## config.mk

```make
export PLATFORM = ihp-sg13g2
export DESIGN_NAME = exec_stage
export DESIGN_NICKNAME = d
export VERILOG_FILES = /design/src/rtl/exec_pkg.sv /design/src/rtl/fwd_unit.sv /design/src/rtl/exec_stage.sv
export SDC_FILE = /design/constraint.sdc
export NUM_CORES = 1
export LEC_CHECK = 0
export BUFFER_PORTS_ARGS = -buffer_cell sg13g2_buf_2
export CAP_MARGIN = 20
export CORE_MARGIN = 20
export CORE_UTILIZATION = 45
export CTS_CLUSTER_DIAMETER = 200
export DETAILED_ROUTE_END_ITERATION = 7
export PLACE_DENSITY = 0.8
export RECOVER_POWER = 50
export SLEW_MARGIN = 0
export SYNTH_ARGS = -nofsm -noshare
export SYNTH_HDL_FRONTEND = slang
export SYNTH_SLANG_ARGS = --single-unit
```

## constraint.sdc

```tcl
create_clock -name clk -period 3.5 [get_ports clk]
set_input_delay 0.175 -clock clk [delete_from_list [all_inputs] [get_ports clk]]
set_output_delay 0.175 -clock clk [all_outputs]
set_load 0.01 [all_outputs]
```

## src/rtl/exec_pkg.sv

```systemverilog
// Shared types and default widths for the execute stage.
package exec_pkg;

  localparam int unsigned DATA_W_DEF = 24;
  localparam int unsigned REG_AW_DEF = 4;
  localparam int unsigned CNT_W_DEF  = 16;

  typedef enum logic [1:0] {
    ALU_ADD = 2'b00,
    ALU_SUB = 2'b01,
    ALU_AND = 2'b10,
    ALU_OR  = 2'b11
  } alu_ctrl_e;

  typedef enum logic [1:0] {
    COND_AL = 2'b00,
    COND_EQ = 2'b01,
    COND_NE = 2'b10,
    COND_NV = 2'b11
  } cond_e;

  typedef struct packed {
    logic      regWrite;
    logic      memWrite;
    logic      memToReg;
    logic      pcSrc;
    logic      flagUpdate;
    logic      aluSrc;
    alu_ctrl_e aluCtrl;
    cond_e     cond;
  } exec_ctrl_t;

endpackage

```

## src/rtl/fwd_unit.sv

```systemverilog
// Operand forwarding mux: memory stage beats writeback beats register file.
module fwd_unit
  import exec_pkg::*;
#(
  parameter int unsigned DATA_W = DATA_W_DEF,
  parameter int unsigned REG_AW = REG_AW_DEF
) (
  input  logic [REG_AW-1:0] ra,
  input  logic [DATA_W-1:0] rd,
  input  logic              reg_write_m,
  input  logic [REG_AW-1:0] wa3_m,
  input  logic [DATA_W-1:0] alu_res_m,
  input  logic              reg_write_w,
  input  logic [REG_AW-1:0] wa3_w,
  input  logic [DATA_W-1:0] result_w,
  output logic [DATA_W-1:0] src_c
);

  // Youngest producer wins; register 0 is an ordinary register here.
  always_comb begin
    src_c = rd;
    if (reg_write_w && (wa3_w == ra)) src_c = result_w;
    if (reg_write_m && (wa3_m == ra)) src_c = alu_res_m;
  end

endmodule

```

## src/rtl/exec_stage.sv

```systemverilog
// Execute stage: E pipeline register, forwarding, ALU, condition gating,
// Z flag, load-use hazard detection and retire counter.
module exec_stage
  import exec_pkg::*;
#(
  parameter int unsigned DATA_W = DATA_W_DEF,
  parameter int unsigned REG_AW = REG_AW_DEF,
  parameter int unsigned CNT_W  = CNT_W_DEF
) (
  input  logic              clk,
  input  logic              rst,
  input  logic              validD,
  input  exec_ctrl_t        ctrlD,
  input  logic [DATA_W-1:0] rd1D,
  input  logic [DATA_W-1:0] rd2D,
  input  logic [REG_AW-1:0] ra1D,
  input  logic [REG_AW-1:0] ra2D,
  input  logic [REG_AW-1:0] wa3D,
  input  logic [DATA_W-1:0] immD,
  input  logic              stallE,
  input  logic              flushE,
  input  logic              regWriteM,
  input  logic [REG_AW-1:0] wa3M,
  input  logic [DATA_W-1:0] aluResM,
  input  logic              regWriteW,
  input  logic [REG_AW-1:0] wa3W,
  input  logic [DATA_W-1:0] resultW,
  output logic              validE,
  output logic [DATA_W-1:0] aluResE,
  output logic [DATA_W-1:0] writeDataE,
  output logic [REG_AW-1:0] wa3E,
  output logic              regWriteE,
  output logic              memWriteE,
  output logic              memToRegE,
  output logic              pcSrcE,
  output logic              zeroFlag,
  output logic              stallD,
  output logic [CNT_W-1:0]  retireCnt
);

  logic              valid_q, valid_d;
  exec_ctrl_t        ctrl_q, ctrl_d;
  logic [DATA_W-1:0] rd1_q, rd1_d;
  logic [DATA_W-1:0] rd2_q, rd2_d;
  logic [DATA_W-1:0] imm_q, imm_d;
  logic [REG_AW-1:0] ra1_q, ra1_d;
  logic [REG_AW-1:0] ra2_q, ra2_d;
  logic [REG_AW-1:0] wa3_q, wa3_d;
  logic              zero_q, zero_d;
  logic [CNT_W-1:0]  cnt_q, cnt_d;

  logic [DATA_W-1:0] src_a_c, fwd_b_c, src_b_c, alu_res_c;
  logic              cond_pass_c, fire_c, hazard_c;

  fwd_unit #(.DATA_W(DATA_W), .REG_AW(REG_AW)) u_fwd_a (
    .ra          (ra1_q),
    .rd          (rd1_q),
    .reg_write_m (regWriteM),
    .wa3_m       (wa3M),
    .alu_res_m   (aluResM),
    .reg_write_w (regWriteW),
    .wa3_w       (wa3W),
    .result_w    (resultW),
    .src_c       (src_a_c)
  );

  fwd_unit #(.DATA_W(DATA_W), .REG_AW(REG_AW)) u_fwd_b (
    .ra          (ra2_q),
    .rd          (rd2_q),
    .reg_write_m (regWriteM),
    .wa3_m       (wa3M),
    .alu_res_m   (aluResM),
    .reg_write_w (regWriteW),
    .wa3_w       (wa3W),
    .result_w    (resultW),
    .src_c       (fwd_b_c)
  );

  // Load-use hazard: a load in E feeding a register the D instruction reads.
  always_comb begin
    hazard_c = 1'b0;
    if (validD && valid_q && ctrl_q.memToReg && ctrl_q.regWrite) begin
      hazard_c = (wa3_q == ra1D) || ((wa3_q == ra2D) && !ctrlD.aluSrc);
    end
  end

  // ALU with wrap-around arithmetic.
  always_comb begin
    src_b_c = ctrl_q.aluSrc ? imm_q : fwd_b_c;
    case (ctrl_q.aluCtrl)
      ALU_ADD: alu_res_c = src_a_c + src_b_c;
      ALU_SUB: alu_res_c = src_a_c - src_b_c;
      ALU_AND: alu_res_c = src_a_c & src_b_c;
      ALU_OR:  alu_res_c = src_a_c | src_b_c;
      default: alu_res_c = '0;
    endcase
  end

  // Condition check against the architectural flag as it stands now.
  always_comb begin
    case (ctrl_q.cond)
      COND_AL: cond_pass_c = 1'b1;
      COND_EQ: cond_pass_c = zero_q;
      COND_NE: cond_pass_c = !zero_q;
      default: cond_pass_c = 1'b0;
    endcase
    fire_c = valid_q && cond_pass_c;
  end

  // Next state: stall holds everything, otherwise retire, update flag and load/bubble.
  always_comb begin
    valid_d = valid_q;
    ctrl_d  = ctrl_q;
    rd1_d   = rd1_q;
    rd2_d   = rd2_q;
    imm_d   = imm_q;
    ra1_d   = ra1_q;
    ra2_d   = ra2_q;
    wa3_d   = wa3_q;
    zero_d  = zero_q;
    cnt_d   = cnt_q;
    if (!stallE) begin
      if (fire_c) begin
        cnt_d = cnt_q + CNT_W'(1);
        if (ctrl_q.flagUpdate) zero_d = (alu_res_c == '0);
      end
      rd1_d = rd1D;
      rd2_d = rd2D;
      imm_d = immD;
      ra1_d = ra1D;
      ra2_d = ra2D;
      wa3_d = wa3D;
      if (flushE || hazard_c) begin
        valid_d = 1'b0;
        ctrl_d  = '0;
      end else begin
        valid_d = validD;
        ctrl_d  = ctrlD;
      end
    end
  end

  // State registers.
  always_ff @(posedge clk or posedge rst) begin
    if (rst) begin
      valid_q <= 1'b0;
      ctrl_q  <= '0;
      rd1_q   <= '0;
      rd2_q   <= '0;
      imm_q   <= '0;
      ra1_q   <= '0;
      ra2_q   <= '0;
      wa3_q   <= '0;
      zero_q  <= 1'b0;
      cnt_q   <= '0;
    end else begin
      valid_q <= valid_d;
      ctrl_q  <= ctrl_d;
      rd1_q   <= rd1_d;
      rd2_q   <= rd2_d;
      imm_q   <= imm_d;
      ra1_q   <= ra1_d;
      ra2_q   <= ra2_d;
      wa3_q   <= wa3_d;
      zero_q  <= zero_d;
      cnt_q   <= cnt_d;
    end
  end

  assign validE     = valid_q;
  assign aluResE    = alu_res_c;
  assign writeDataE = fwd_b_c;
  assign wa3E       = wa3_q;
  assign regWriteE  = ctrl_q.regWrite & fire_c;
  assign memWriteE  = ctrl_q.memWrite & fire_c;
  assign memToRegE  = ctrl_q.memToReg & fire_c;
  assign pcSrcE     = ctrl_q.pcSrc & fire_c;
  assign zeroFlag   = zero_q;
  assign stallD     = hazard_c;
  assign retireCnt  = cnt_q;

endmodule
```

## ihp-sg13g2_excerpts/config.mk

```make
# Excerpt of ihp-sg13g2/config.mk
# The design's config.mk overrides what is set with ?=.
export DONT_USE_CELLS += \
sg13g2_lgcp_1 \
sg13g2_sighold \
sg13g2_slgcp_1 \
sg13g2_dfrbp_2
export IO_PLACER_V ?= Metal2
export IO_PLACER_H ?= Metal3
export CORE_MARGIN ?= 17.5
export PLACE_DENSITY ?= 0.65
export MIN_ROUTING_LAYER    ?= Metal2
export MAX_ROUTING_LAYER    ?= Metal5
```

## ihp-sg13g2_excerpts/tech.lef

```lef
# Excerpt of ihp-sg13g2/lef/sg13g2_tech.lef
LAYER Metal2
  TYPE ROUTING ;
  DIRECTION VERTICAL ;
  PITCH 0.48 ;
  WIDTH 0.20 ;
END Metal2
LAYER Metal3
  TYPE ROUTING ;
  DIRECTION HORIZONTAL ;
  PITCH 0.42 ;
  WIDTH 0.20 ;
END Metal3
LAYER Metal4
  TYPE ROUTING ;
  DIRECTION VERTICAL ;
  PITCH 0.48 ;
  WIDTH 0.20 ;
END Metal4
LAYER Metal5
  TYPE ROUTING ;
  DIRECTION HORIZONTAL ;
  PITCH 0.42 ;
  WIDTH 0.20 ;
END Metal5
# Excerpt of ihp-sg13g2/lef/sg13g2_stdcell.lef
SITE CoreSite
  CLASS CORE ;
  SIZE 0.48 BY 3.78 ;
END CoreSite
```

## ihp-sg13g2_excerpts/setRC.tcl

```tcl
# Excerpt of ihp-sg13g2/setRC.tcl
# Resistance in kohm and capacitance in pF, per um of wire. Final timing uses extracted values instead.
set_layer_rc -layer Metal2 -resistance 2.53519E-03 -capacitance 1.69121E-04
set_layer_rc -layer Metal3 -resistance 1.54329E-03 -capacitance 1.82832E-04
set_layer_rc -layer Metal4 -resistance 6.31424E-04 -capacitance 1.66454E-04
set_layer_rc -layer Metal5 -resistance 6.84051E-04 -capacitance 8.57431E-05
set_wire_rc -signal -resistance 2.07259E-03 -capacitance 1.73072E-04
set_wire_rc -clock -resistance 2.48603E-03 -capacitance 1.44812E-04
```

## ihp-sg13g2_excerpts/cells.lib

```liberty
/* An excerpt, not the whole library; the values are those that the flow read. It holds, for a
   selection of cell families, the type with the most total area after synthesis of run 1. It also
   covers part of the worst setup path after synthesis of run 1. Delay tables are given for some
   arcs of that path, cut to the rows and columns near its slews and loads. Of an arc's conditions,
   only those that set its delay on the path are kept. Other cells, attributes and tables are
   omitted. */
/* ihp-sg13g2/lib/sg13g2_stdcell_typ_1p20V_25C.lib */
library (sg13g2_stdcell_typ_1p20V_25C) {
  delay_model : table_lookup;
  capacitive_load_unit (1,pf);
  leakage_power_unit : "1pW";
  time_unit : "1ns";
  voltage_unit : "1V";
  nom_temperature : 25;
  nom_voltage : 1.2;
  operating_conditions (sg13g2_stdcell_typ_1p20V_25C) {
    process : 1;
    temperature : 25;
    voltage : 1.2;
  }
  lu_table_template (TIMING_DELAY_7x7ds1) {
    variable_1 : input_net_transition;
    variable_2 : total_output_net_capacitance;
  }
  cell (sg13g2_a221oi_1) {
    area : 14.5152;
    pin (Y) {
      direction : "output";
      function : "!((A1*A2)+(B1*B2)+C1)";
      max_capacitance : 0.3;
      timing () {
        related_pin : "A2";
        timing_sense : negative_unate;
        timing_type : combinational;
        when : "(A1 * B1 * !B2 * !C1)";
        cell_rise (TIMING_DELAY_7x7ds1) {
          index_1 ("0.0186, 0.0966");
          index_2 ("0.001, 0.0234, 0.039");
          values ( \
            "0.118621, 0.318279, 0.455509", \
            "0.148888, 0.349803, 0.48724" \
          );
        }
      }
    }
    pin (A1) {
      direction : "input";
      capacitance : 0.00296655;
    }
    pin (A2) {
      direction : "input";
      capacitance : 0.00300247;
    }
    pin (B1) {
      direction : "input";
      capacitance : 0.00292453;
    }
    pin (B2) {
      direction : "input";
      capacitance : 0.00302059;
    }
    pin (C1) {
      direction : "input";
      capacitance : 0.0028559;
    }
  }
  cell (sg13g2_and2_1) {
    area : 9.072;
    pin (X) {
      direction : "output";
      function : "(A*B)";
      max_capacitance : 0.3;
      timing () {
        related_pin : "B";
        timing_sense : positive_unate;
        timing_type : combinational;
        cell_rise (TIMING_DELAY_7x7ds1) {
          index_1 ("0.0186, 0.0966");
          index_2 ("0.001, 0.0234, 0.039");
          values ( \
            "0.0708644, 0.139707, 0.183297", \
            "0.101782, 0.171414, 0.21506" \
          );
        }
      }
    }
    pin (A) {
      direction : "input";
      capacitance : 0.00254256;
    }
    pin (B) {
      direction : "input";
      capacitance : 0.00253612;
    }
  }
  cell (sg13g2_buf_4) {
    area : 14.5152;
    pin (X) {
      direction : "output";
      function : "A";
      max_capacitance : 1.2;
      timing () {
        related_pin : "A";
        timing_sense : positive_unate;
        timing_type : combinational;
        cell_fall (TIMING_DELAY_7x7ds1) {
          index_1 ("0.0186, 0.0966, 0.174");
          index_2 ("0.001, 0.0936");
          values ( \
            "0.0624446, 0.126646", \
            "0.0998451, 0.165055", \
            "0.124525, 0.191821" \
          );
        }
      }
    }
    pin (A) {
      direction : "input";
      capacitance : 0.00370215;
    }
  }
  cell (sg13g2_dfrbpq_1) {
    area : 48.9888;
    cell_leakage_power : 510.516;
    pin (Q) {
      direction : "output";
      function : "IQ";
      max_capacitance : 0.3;
      timing () {
        related_pin : "CLK";
        timing_sense : non_unate;
        timing_type : rising_edge;
        cell_fall (TIMING_DELAY_7x7ds1) {
          index_1 ("0.0186, 0.0966, 0.174");
          index_2 ("0.001, 0.0234");
          values ( \
            "0.154285, 0.209118", \
            "0.191894, 0.246853", \
            "0.217177, 0.272107" \
          );
        }
      }
    }
    pin (CLK) {
      direction : "input";
      capacitance : 0.00276968;
    }
    pin (D) {
      direction : "input";
      capacitance : 0.00141962;
    }
    pin (RESET_B) {
      direction : "input";
      capacitance : 0.00508666;
    }
    ff (IQ,IQN) {
      clear : "RESET_B'";
      clocked_on : "CLK";
      next_state : "D";
    }
  }
  cell (sg13g2_mux2_1) {
    area : 18.144;
    cell_leakage_power : 246.339;
    pin (X) {
      direction : "output";
      function : "(!S*A0)+(S*A1)";
      max_capacitance : 0.3;
      timing () {
        related_pin : "S";
        timing_sense : negative_unate;
        timing_type : combinational;
        when : "(A0 * !A1)";
        cell_fall (TIMING_DELAY_7x7ds1) {
          index_1 ("0.0186, 0.0966, 0.174");
          index_2 ("0.001, 0.0234, 0.039");
          values ( \
            "0.138607, 0.204684, 0.240811", \
            "0.171992, 0.237997, 0.274246", \
            "0.193266, 0.259153, 0.295551" \
          );
        }
      }
    }
    pin (A0) {
      direction : "input";
      capacitance : 0.00278055;
    }
    pin (A1) {
      direction : "input";
      capacitance : 0.00288461;
    }
    pin (S) {
      direction : "input";
      capacitance : 0.00505031;
    }
  }
  cell (sg13g2_nand2_1) {
    area : 7.2576;
    cell_leakage_power : 81.2456;
    pin (Y) {
      direction : "output";
      function : "!(A*B)";
      max_capacitance : 0.3;
    }
    pin (A) {
      direction : "input";
      capacitance : 0.00288593;
    }
    pin (B) {
      direction : "input";
      capacitance : 0.00297812;
    }
  }
  cell (sg13g2_nor4_2) {
    area : 21.7728;
    pin (Y) {
      direction : "output";
      function : "!(A+B+C+D)";
      max_capacitance : 0.6;
      timing () {
        related_pin : "C";
        timing_sense : negative_unate;
        timing_type : combinational;
        cell_rise (TIMING_DELAY_7x7ds1) {
          index_1 ("0.0186, 0.0966, 0.174");
          index_2 ("0.001, 0.0468, 0.078");
          values ( \
            "0.0914896, 0.366506, 0.550948", \
            "0.115165, 0.392629, 0.577629", \
            "0.13108, 0.416917, 0.602156" \
          );
        }
      }
    }
    pin (A) {
      direction : "input";
      capacitance : 0.00575888;
    }
    pin (B) {
      direction : "input";
      capacitance : 0.00571716;
    }
    pin (C) {
      direction : "input";
      capacitance : 0.00567206;
    }
    pin (D) {
      direction : "input";
      capacitance : 0.00553397;
    }
  }
  cell (sg13g2_o21ai_1) {
    area : 9.072;
    cell_leakage_power : 126.64;
    pin (Y) {
      direction : "output";
      function : "!((A1+A2)*B1)";
      max_capacitance : 0.3;
    }
    pin (A1) {
      direction : "input";
      capacitance : 0.00337155;
    }
    pin (A2) {
      direction : "input";
      capacitance : 0.0033406;
    }
    pin (B1) {
      direction : "input";
      capacitance : 0.00320963;
    }
  }
  cell (sg13g2_or4_1) {
    area : 14.5152;
    pin (X) {
      direction : "output";
      function : "(A+B+C+D)";
      max_capacitance : 0.3;
      timing () {
        related_pin : "A";
        timing_sense : positive_unate;
        timing_type : combinational;
        cell_fall (TIMING_DELAY_7x7ds1) {
          index_1 ("0.0186, 0.0966, 0.174");
          index_2 ("0.001, 0.0234, 0.039");
          values ( \
            "0.186325, 0.273292, 0.314355", \
            "0.21251, 0.299456, 0.341238", \
            "0.231399, 0.318971, 0.360401" \
          );
        }
      }
    }
    pin (A) {
      direction : "input";
      capacitance : 0.00258785;
    }
    pin (B) {
      direction : "input";
      capacitance : 0.00249715;
    }
    pin (C) {
      direction : "input";
      capacitance : 0.00246439;
    }
    pin (D) {
      direction : "input";
      capacitance : 0.00238229;
    }
  }
}
```

* Cells and area after synthesis of run 1, for the excerpt's cell types *
cells by type
  cell                           number  area (sq um)
  dfrbpq_1                       112     5486.7
  mux2_1                         125     2268.0
  o21ai_1                        109     988.8
  nand2_1                        111     805.6
  and2_1                         49      444.5
  a221oi_1                       30      435.5
  or4_1                          15      217.7
  nor4_2                         4       87.1
  buf_4                          5       72.6
  types not in the excerpt (25)  729     6962.0
  total                          1289    17768.6

* Worst setup path after synthesis of run 1, arc by arc *
OpenSTA, ideal clock, no wires.

start of the path
  kind = reg-to-reg
  launch clock arrival = 0.0000 ns

arc by arc
  cell              arc       edges         input slew (ns)  load capacitance (pF)  cell delay (ns)
  dfrbpq_1          CLK to Q  rise to fall  0.0000           0.0135                 0.1759
  xor2_1            B to X    fall to fall  0.0503           0.0056                 0.1064
  nor4_2            C to Y    fall to rise  0.0610           0.0039                 0.1216
  buf_4             A to X    rise to rise  0.0983           0.0309                 0.1380
  and2_1            B to X    rise to rise  0.0501           0.0087                 0.1072
  buf_8             A to X    rise to rise  0.0498           0.0269                 0.0812
  a221oi_1          A2 to Y   rise to fall  0.0282           0.0026                 0.0664
  buf_2             A to X    fall to fall  0.0675           0.0166                 0.1050
  or4_1             A to X    fall to fall  0.0396           0.0036                 0.2033
  buf_4             A to X    fall to fall  0.0438           0.0282                 0.0935
  or4_1             B to X    fall to fall  0.0369           0.0022                 0.1923
  buf_1             A to X    fall to fall  0.0400           0.0114                 0.0876
  [... 5 more ...]  --        --            --               --                     --
  a221oi_1          A2 to Y   fall to rise  0.0338           0.0144                 0.2441
  o21ai_1           A1 to Y   rise to fall  0.2469           0.0036                 0.1146
  buf_4             A to X    fall to fall  0.0678           0.0187                 0.0985
  a21o_1            A1 to X   fall to fall  0.0308           0.0088                 0.1188
  a21oi_2           A1 to Y   fall to rise  0.0446           0.0146                 0.0920
  nand4_1           C to Y    rise to fall  0.0890           0.0029                 0.1178
  nand3_1           B to Y    fall to rise  0.0862           0.0027                 0.0591
  buf_2             A to X    rise to rise  0.0416           0.0170                 0.0916
  mux2_1            S to X    rise to fall  0.0467           0.0030                 0.1564
  a221oi_1          A2 to Y   fall to rise  0.0355           0.0031                 0.1441
  nand4_1           D to Y    rise to fall  0.1096           0.0133                 0.2116
  o21ai_1           A1 to Y   fall to rise  0.1810           0.0014                 0.1182

end of the path
  arrival time = 3.6943 ns
  data required time = 3.3687 ns
  path slack = -0.3256 ns

==> results of run 1 <==
## layout make-up
type | count | share of cell area
flip-flops and latches | 112 | 0.235
inverters | 46 | 0.0108
repair buffers | 682 | 0.237
multi-input cells | 1013 | 0.485
clock buffers | 17 | 0.0321
## synthesized netlist by cell type, types with 28 or more instances
cell type	number
and2_1	49
nand2_1	111
nor2_1	89
dfrbpq_1	112
inv_1	46
a22oi_1	44
a221oi_1	30
mux2_1	125
a21oi_1	87
nor3_1	42
xnor2_1	49
buf_1	99
o21ai_1	109
nor2b_1	28
nand3_1	53
## layer usage
layer	up-vias	part of all wire
Metal5	-	0.0033
Metal4	24	0.093
Metal3	706	0.43
Metal2	5472	0.48
Metal1	5823	-
## sequential cells by signal (all words and copies together) (netlist names)
signal	count
ra1_q	4
retireCnt	16
validE	1
zeroFlag	1
imm_q	24
rd2_q	24
ctrl_q	10
rd1_q	24
ra2_q	4
wa3E	4
## path summary, 6_finish.rpt
kind,startpoint,to,slack (ns),depth (start not counted)
worst min-delay path,ctrlD[6],ctrl_q[6]$_DFFE_PP0N_,0.06,3
worst max-delay path,ra2_q[3]$_DFFE_PP0N_,aluResE[23],-0.61,24
max in group asynchronous,rst,imm_q[5]$_DFFE_PP0N_,2.23,6
min in group asynchronous,rst,retireCnt[5]$_DFFE_PP0P_,0.18,2
worst min register to register,retireCnt[10]$_DFFE_PP0P_,retireCnt[10]$_DFFE_PP0P_,0.29,1
worst max register to register,ra2_q[3]$_DFFE_PP0N_,zeroFlag$_DFFE_PP0P_,-0.47,27
## cells in the final DEF, fill, tap and decap left out, types with 16 or more instances in the layout
cell type,n
inv_1,45
xor2_1,16
mux2_1,125
or2_1,18
nor3_1,32
and2_1,48
a221oi_1,30
nor2b_1,25
xnor2_1,49
buf_2,255
a21o_1,21
o21ai_1,109
a21oi_1,78
buf_16,16
nand3_1,53
and3_1,17
a22oi_1,44
nand4_1,23
nand2_1,108
nand2b_1,27
nor4_1,16
nor2_1,86
dfrbpq_1,108
buf_1,417
## power breakdown
part	internal [mW]	switching [mW]
clock network	0.684	0.364
logic	1.01	1.14
registers	1.86	0.0637
## cell families (layout without fill, tap and decap cells)
family | Yosys count | in the layout | synth area share
flip-flops | 112 | 112 | 0.309
AND/OR/NAND/NOR | 531 | 531 | 0.274
multiplexers | 125 | 125 | 0.128
AO/OA/AOI/OAI | 292 | 292 | 0.167
XOR/XNOR | 65 | 65 | 0.0531
buffers and inverters | 164 | 745 | 0.0690
## worst max-delay path, stage by stage, from the launching register on
cell and delay (ns):
dfrbpq_2 0.22, xnor2_1 0.17, nand2_2 0.11, buf_1 0.09, o21ai_1 0.17, a221oi_1 0.15, or4_1 0.31, or4_1 0.24
buf_2 0.12, buf_1 0.07, nor4_1 0.16, or4_1 0.12, a221oi_1 0.10, a21o_1 0.17, a221oi_1 0.17, o21ai_1 0.13
buf_1 0.10, a21o_1 0.15, a21oi_2 0.10, nand4_1 0.11, nand3_1 0.09, mux2_1 0.17, a221oi_1 0.15, nand4_1 0.16
buf_2 0.13
## repair_timing
action	in CTS	in global routing
resized for setup	44	34
endpoints found under the setup margin	15	19
pin swaps	62	43
setup buffers	66	30
## through the flow
step	area (sq um)	setup TNS, ns	instances	setup WS, ns
finish	23400	-5.54	1870	-0.607
global route	23400	-10.04	1870	-0.864
CTS	23100	-3.58	1847	-0.430
detailed placement	21700	-3.25	1770	-0.517
global placement	21700	-1.78	1770	-0.368
floorplan	17800	-0.416	1289	-0.245
==> results.toml, run 1 <==
[pwr]
p_total_mw = 5.12
power.static_leakage_nw = 1080
power_density_nw_per_um2 = 219
peakVddDrop_mv = 6.47

[logic_synthesis]
synth_cell_types = 34
ys.flop_type = "dfrbpq_1"
syn_inst = 1289
synthesis.area_sq_um = 17800
ys_ff_latch = 112
ys_warn_count = 1
synth_top_area_frac = 0.309
yosys.area.top_type = "dfrbpq_1"
ys_top_cells_by_area = "dfrbpq_1 31%, mux2_1 13%, o21ai_1 5.6%"
syn_nets = 1446
ys_seq_area_frac = 0.309
avgSynthCellArea_sq_um = 13.8

[timing]
max_slew_margin = 0.785
maxSlewViolCount = 0
grt_setup_unrepaired = "yes"
layout_setup_ws_ns = -0.607
finalHoldViolations = 0
setup_viol = 16
tightestPinTransition_ns = 0.540
post-route-period-util = 1.17
finalHoldWorstSlack_ns = 0.0618
period_minus_slack_ns = 4.11
drv_fanout = 1
timing.fmax_ghz = 0.243
skew_ns = 0.0127

[die]
die_w_um = 239
num_io_pins = 232
tap_cells = 0
initial_core_util = 0.465
core_area_sq_um = 38200
die_area_sq_um = 57000
dieHeight_um = 239
rows = 51

[grt]
grt_remaining_overflow = 0
grt_pass1_wl_mm = 77.8
grt_pass1_vias = 11400
grt_max_degree = 17
use_metal2 = 0.287
grt_usage = 0.116
metal4_usage = 0.0124
gr-usage-metal3 = 0.177
grt_antenna_before_repair = 0
grt_busiest_layer = "Metal2"

[detailed_routing]
vias = 12000
post_drt_wl_per_cell_um = 27.9
finalWirelength_mm = 52.2
final_antenna_net_count = 0
wl_metal2_mm = 24.8
dr.pass1.iters = 5
metal3_length_mm = 22.4
drc = 0
drt-initial-drc-count = 961
dr_wl_metal4_mm = 4.85
viasPerCell = 6.43

[setup_path]
arrival_ns = 3.93
crit_required_ns = 3.32
start_kind = "register"
end_kind = "primary output"
critical_path.max_fanout = 5
criticalPathCategory = "register to primary output"

[final_layout]
nets = 2029
drive_gt1_frac = 0.183
area_growth_pct = 31.5
post-route-util = 0.611
register_area_sq_um = 5490
multiInputGateArea_sq_um = 11300
nFillCells = 1999
diodes = 0

[clock_network]
clock_latency_ns = 0.30
clk_pin_slew_ns = 0.03
clock-sinks = 112
cts_tree = "done"
htreeDepth = 4
numCtsBuffers = 17
cts_hold_buf = 0
cts_root_buffer = "buf_8"
clockBufferDepth = 2

[run]
maxCapViolCount = 0

[outcome]
status = "finished with violations"
violations = "max-fanout violations, negative setup slack"

[placed_design]
io_buffers = 231
gp_congestion = 0.596
dp_hpwl_mm = 42.7

[hold_path]
hp-class = "input pin to register"
Power figures use the tool's default switching activity.
==> run 2: changes to the inputs <==
CORE_MARGIN = unset   (was 20)
GPL_TIMING_DRIVEN = 0   (was unset)
==> run 2 against run 1 <==
The run still ends with max-fanout violations, negative setup slack unresolved. Via count up 1.7%. Register-to-register slack worse by 0.51 ns. Clock-buffer cell count unchanged. Hold slack worse by 0.0049 ns. Power down 1.3%. Sequential cell count unchanged. Core utilization down 2.0 points. Die area down 4.1%.
==> results.toml, run 2 (same netlist as run 1, synthesis figures left out) <==
[placed_design]
dp_hpwl_mm = 43.6
io_buffers = 230
pre_cts_slack_ns = -1.46
post_dp_cell_area_sq_um = 20500
dpl.cell_count = 1607
gp_congestion = 0.581

[final_layout]
post-route-util = 0.592
register_area_sq_um = 5490
final_cell_mix = "336 x buf_1, 248 x buf_2, 125 x mux2_1, 109 x o21ai_1"
final_cells = 1798
multiInputGateArea_sq_um = 11300
drive_gt1_frac = 0.194
nets = 1957
nFillCells = 2070
final_common_cell = "buf_1"
reg_top3 = "imm_q: 24 flops, rd1_q: 24 flops, rd2_q: 24 flops"
diodes = 0
area_growth_pct = 29.7
design_area_sq_um = 23100

[setup_path]
criticalPathCategory = "register to primary output"
r2r_end = "zeroFlag$_DFFE_PP0P_"
critical_path.max_fanout = 7
slowest_stage = "a221oi_1"
end_kind = "primary output"
arrival_ns = 4.34
cp-endpoint = "aluResE[23]"
r2r_slack_ns = -0.98
ff2ff_path_depth = 33
start_kind = "register"
slowest_delay_ns = 0.24
startpoint = "ra2_q[1]$_DFFE_PP0N_"
rr_startpoint = "ra2_q[1]$_DFFE_PP0N_"
crit_required_ns = 3.32

[die]
initial_core_util = 0.456
die_area_sq_um = 54600
tap_cells = 0
dieHeight_um = 234
core_area_sq_um = 39000
num_io_pins = 232
rows = 52
die_w_um = 234

[detailed_routing]
drt-initial-drc-count = 1260
drc = 0
final_antenna_net_count = 0
dr.pass1.iters = 5
finalWirelength_mm = 57.4
vias = 12200
viasPerCell = 6.80
post_drt_wl_per_cell_um = 31.9

[clock_network]
cts_tree = "done"
clock-sinks = 112
htreeDepth = 4
numCtsBuffers = 17
clock_latency_ns = 0.30
clockBufferDepth = 2
clk_pin_slew_ns = 0.03
cts_root_buffer = "buf_8"

[pwr]
power_density_nw_per_um2 = 219
power.static_leakage_nw = 1150
p_total_mw = 5.05
peakVddDrop_mv = 3.72

[timing]
skew_ns = 0.00729
timing.fmax_ghz = 0.221
grt_setup_unrepaired = "yes"
drv_fanout = 1
tightestPinTransition_ns = 0.403
period_minus_slack_ns = 4.52
setup_viol = 20
post-route-period-util = 1.29
maxSlewViolCount = 0
max_slew_margin = 0.839
layout_setup_ws_ns = -1.02
finalHoldViolations = 0

[outcome]
violations = "max-fanout violations, negative setup slack"
status = "finished with violations"

[grt]
grt_max_degree = 17
grt_pass1_vias = 11800
grt_usage = 0.137
grt_pass1_wl_mm = 85.2
grt_antenna_before_repair = 0
grt_remaining_overflow = 0

[hold_path]
hp-class = "input pin to register"
whs_path_depth = 3

[run]
maxCapViolCount = 0
[run 2: worst min path at each step]
stage | startpoint | to | slack (ns)
2_1_floorplan | retireCnt[15]$_DFFE_PP0P_ | retireCnt[15]$_DFFE_PP0P_ | 0.29
3_3_place_gp | retireCnt[15]$_DFFE_PP0P_ | retireCnt[15]$_DFFE_PP0P_ | 0.27
3_5_place_dp | retireCnt[15]$_DFFE_PP0P_ | retireCnt[15]$_DFFE_PP0P_ | 0.29
4_1_cts | ctrlD[8] | ctrl_q[8]$_DFFE_PP0N_ | 0.04
5_1_grt | ctrlD[1] | ctrl_q[1]$_DFFE_PP0N_ | 0.03
6_report | ctrlD[5] | ctrl_q[5]$_DFFE_PP0N_ | 0.06
[run 2: report_power, final]
part	internal, mW	total [mW]	switching [mW]
logic	0.948	2.08	1.13
clock network	0.684	1.05	0.366
registers	1.86	1.92	0.0615
total	3.49	5.05	1.56
[run 2: worst max-delay path, delay by kind of cell, from the launching register on]
kind / cells / cell delay (ns)
simple gates: 10 / 1.63
mux: 1 / 0.16
xor+xnor: 1 / 0.11
buf+inv: 11 / 1.09
flops: 1 / 0.20
compound gates: 7 / 0.85
[run 2: what timing repair did]
| action | 4_1_cts | 5_1_grt |
|---|---|---|
| gates resized for setup | 78 | 41 |
| hold buffers | 0 | 0 |
| pin swaps | 69 | 52 |
| setup endpoints to repair | 20 | 23 |
| setup buffers | 185 | 43 |
[run 2: per-layer routing]
metal | track usage | wire (um) | up-vias
Metal1 | - | - | 5679
Metal2 | 0.334 | 26300 | 5640
Metal3 | 0.194 | 23300 | 884
Metal4 | 0.0374 | 7790 | 22
Metal5 | 0.000254 | 62 | -
[run 2: final cells by class]
cell class | count | share of cell area
Timing Repair Buffer | 500 | 0.188
Inverter | 46 | 0.0109
Clock buffer | 17 | 0.0325
Sequential cell | 112 | 0.238
Multi-Input combinational cell | 1013 | 0.491
Buffer | 110 | 0.0398
[run 2: metrics by stage]
step                      hold slack (ns)  setup TNS [ns]
final                              0.0569          -12.51
after global routing               0.0329          -16.44
after CTS                          0.0382           -8.93
after detailed placement            0.287          -13.41
after global placement              0.271           -6.11
after floorplan                     0.286          -0.416
==> run 3: changes to the inputs <==
clock period = 3.9 ns   (was 3.5 ns; I/O delays follow)
==> run 3 against run 2 <==
The flow still finishes with violations (max-fanout violations, negative setup slack). Setup slack better by 0.31 ns. Global-route usage up 1.1 points. Hold slack better by 0.019 ns. Sequential cell count unchanged. Wire length up 7.2%. Clock power down 9%. Combinational power down 9%. Via count up 4.7%. Register-to-register slack better by 0.27 ns. Non-clock buffer count up 29. Sequential share of layout area down 0.33 points. Critical path type unchanged. Highest routed layer unchanged.
==> results.toml, run 3 (same netlist as run 1, synthesis figures left out) <==
[outcome]
violations = "max-fanout violations, negative setup slack"
status = "finished with violations"

[final_layout]
design_area_sq_um = 23400
nFillCells = 2022
diodes = 0
final_common_cell = "buf_1"
drive_gt1_frac = 0.197
nets = 1986
area_growth_pct = 31.6
final_cell_mix = "350 x buf_1, 258 x buf_2, 125 x mux2_1, 111 x nand2_1, 109 x o21ai_1"
reg_top3 = "imm_q: 24 flops, rd1_q: 24 flops, rd2_q: 24 flops"

[setup_path]
end_kind = "primary output"
r2r_end = "zeroFlag$_DFFE_PP0P_"
path_common_cell = "buf_2"
critical_path.max_fanout = 6
start_kind = "register"
ff2ff_path_depth = 35
arrival_ns = 4.42
path_delay_family = "buffers and inverters"
cp.buffers_inverters = 13
slowest_stage = "or4_1"
slowest_delay_ns = 0.23
rr_startpoint = "ra2_q[3]$_DFFE_PP0N_"
r2r_slack_ns = -0.71
criticalPathCategory = "register to primary output"
crit_required_ns = 3.70

[grt]
grt_remaining_overflow = 0
grt_usage = 0.148
grt_antenna_before_repair = 0
grt_max_degree = 17
grt_pass1_vias = 12500
grt_pass1_wl_mm = 91.5

[detailed_routing]
vias = 12800
viasPerCell = 7.01
finalWirelength_mm = 61.5
post_drt_wl_per_cell_um = 33.7
metal3_length_mm = 24.2
dr.pass1.iters = 5
wl_metal2_mm = 27.3
final_antenna_net_count = 0
dr_wl_metal4_mm = 9.79
drc = 0
routed.top_layer = "Metal5"
drt-initial-drc-count = 1240

[pwr]
power.static_leakage_nw = 1140
power_density_nw_per_um2 = 196
peakVddDrop_mv = 8.69

[timing]
fin_setup_tns_ns = -5.50
finalHoldViolations = 0
skew_ns = 0.0118
max_slew_margin = 0.842
post-route-period-util = 1.18
maxSlewViolCount = 0
tightestPinTransition_ns = 0.397
drv_fanout = 1
layout_setup_ws_ns = -0.711
setup_viol = 13
timing.fmax_ghz = 0.217
period_minus_slack_ns = 4.61
grt_setup_unrepaired = "yes"

[clock_network]
cts_root_buffer = "buf_8"
clk_pin_slew_ns = 0.03
clock_latency_ns = 0.30
cts_tree = "done"
clock-sinks = 112
clockBufferDepth = 2
numCtsBuffers = 17
htreeDepth = 4

[hold_path]
min_from = "ctrlD[1]"
whs_path_depth = 3
hp-class = "input pin to register"
hold-path-endpoint = "ctrl_q[1]$_DFFE_PP0N_"

[run]
maxCapViolCount = 0

[die]
dieHeight_um = 234
tap_cells = 0
num_io_pins = 232
die_area_sq_um = 54600
initial_core_util = 0.456
rows = 52
die_w_um = 234
core_area_sq_um = 39000

[placed_design]
post_dp_cell_area_sq_um = 20500
dp_hpwl_mm = 44.6
gp_congestion = 0.591
io_buffers = 230
-- run 3: cell count changes in the layout (fill, tap and decap cells not counted), moves of 2 or more --
cell	previous run	this run
buf_1	336	350
buf_2	248	258
buf_8	14	18
nand2_1	108	111
nand2_2	5	2
nor2_1	82	85
nor2_2	8	5
nor3_1	36	38
nor3_2	11	9
nor4_1	16	14
nor4_2	15	17
or2_1	18	16
or2_2	0	2
-- run 3: timing repair --
action	CTS	global route
hold buffers	0	0
pin swaps	56	68
setup endpoints to repair	17	21
cloned	0	0
gates resized for setup	64	58
endpoints found under the hold margin	0	0
setup buffers	233	56
-- run 3: area by class of cell --
class,instances,area [sq um],area share
plain buffers,111,973,0.0416
repair buffers,528,4600,0.197
multi-input cells,1013,11300,0.484
inverters,46,250,0.0107
clock buffers,17,749,0.0321
flip-flops and latches,112,5490,0.235
-- run 3: routing by layer --
layer / vias up / GRT usage
Metal1: 5735 / -
Metal2: 5928 / 0.350
Metal3: 1087 / 0.205
Metal4: 53 / 0.0587
Metal5: - / 0
-- run 3: through the flow --
| stage | worst slack, ns | hold WS [ns] | instances | power [mW] | utilization |
|---|---|---|---|---|---|
| final | -0.711 | 0.0762 | 1827 | 4.57 | 0.600 |
| after global routing | -0.984 | 0.0385 | 1827 | 4.77 | 0.600 |
| after global placement | -0.659 | 0.278 | 1519 | 3.23 | 0.510 |
| after CTS | -0.443 | 0.0539 | 1850 | 4.41 | 0.596 |
| after detailed placement | -1.13 | 0.282 | 1608 | 3.30 | 0.526 |
| after floorplan | 0.0682 | 0.286 | 1289 | 2.78 | - |
-- run 3: report_power, final --
group          switching, mW  internal [mW]  total (mW)
combinational           1.04          0.854        1.90
clock                  0.338          0.615       0.954
sequential            0.0581           1.67        1.72
-- run 3: how the worst max path moves through the flow --
stage / cells past startpoint / to / from
after floorplan: 28 / zeroFlag$_DFFE_PP0P_ / wa3M[1]
after global placement: 27 / aluResE[23] / wa3M[1]
after detailed placement: 32 / aluResE[23] / wa3M[1]
after CTS: 29 / aluResE[23] / ra2_q[1]$_DFFE_PP0N_
after global routing: 32 / aluResE[23] / ra2_q[3]$_DFFE_PP0N_
final: 32 / aluResE[23] / ra2_q[3]$_DFFE_PP0N_
-- run 3: worst register-to-register path: cells and delay by family (launching register included) --
kind | cells | stage delay [ns]
AOI/OAI and AO/OA | 11 | 1.33
and+or+nand+nor | 8 | 1.33
xor gates and xnor gates | 1 | 0.11
buffers and inverters | 15 | 1.51
DFF | 1 | 0.20
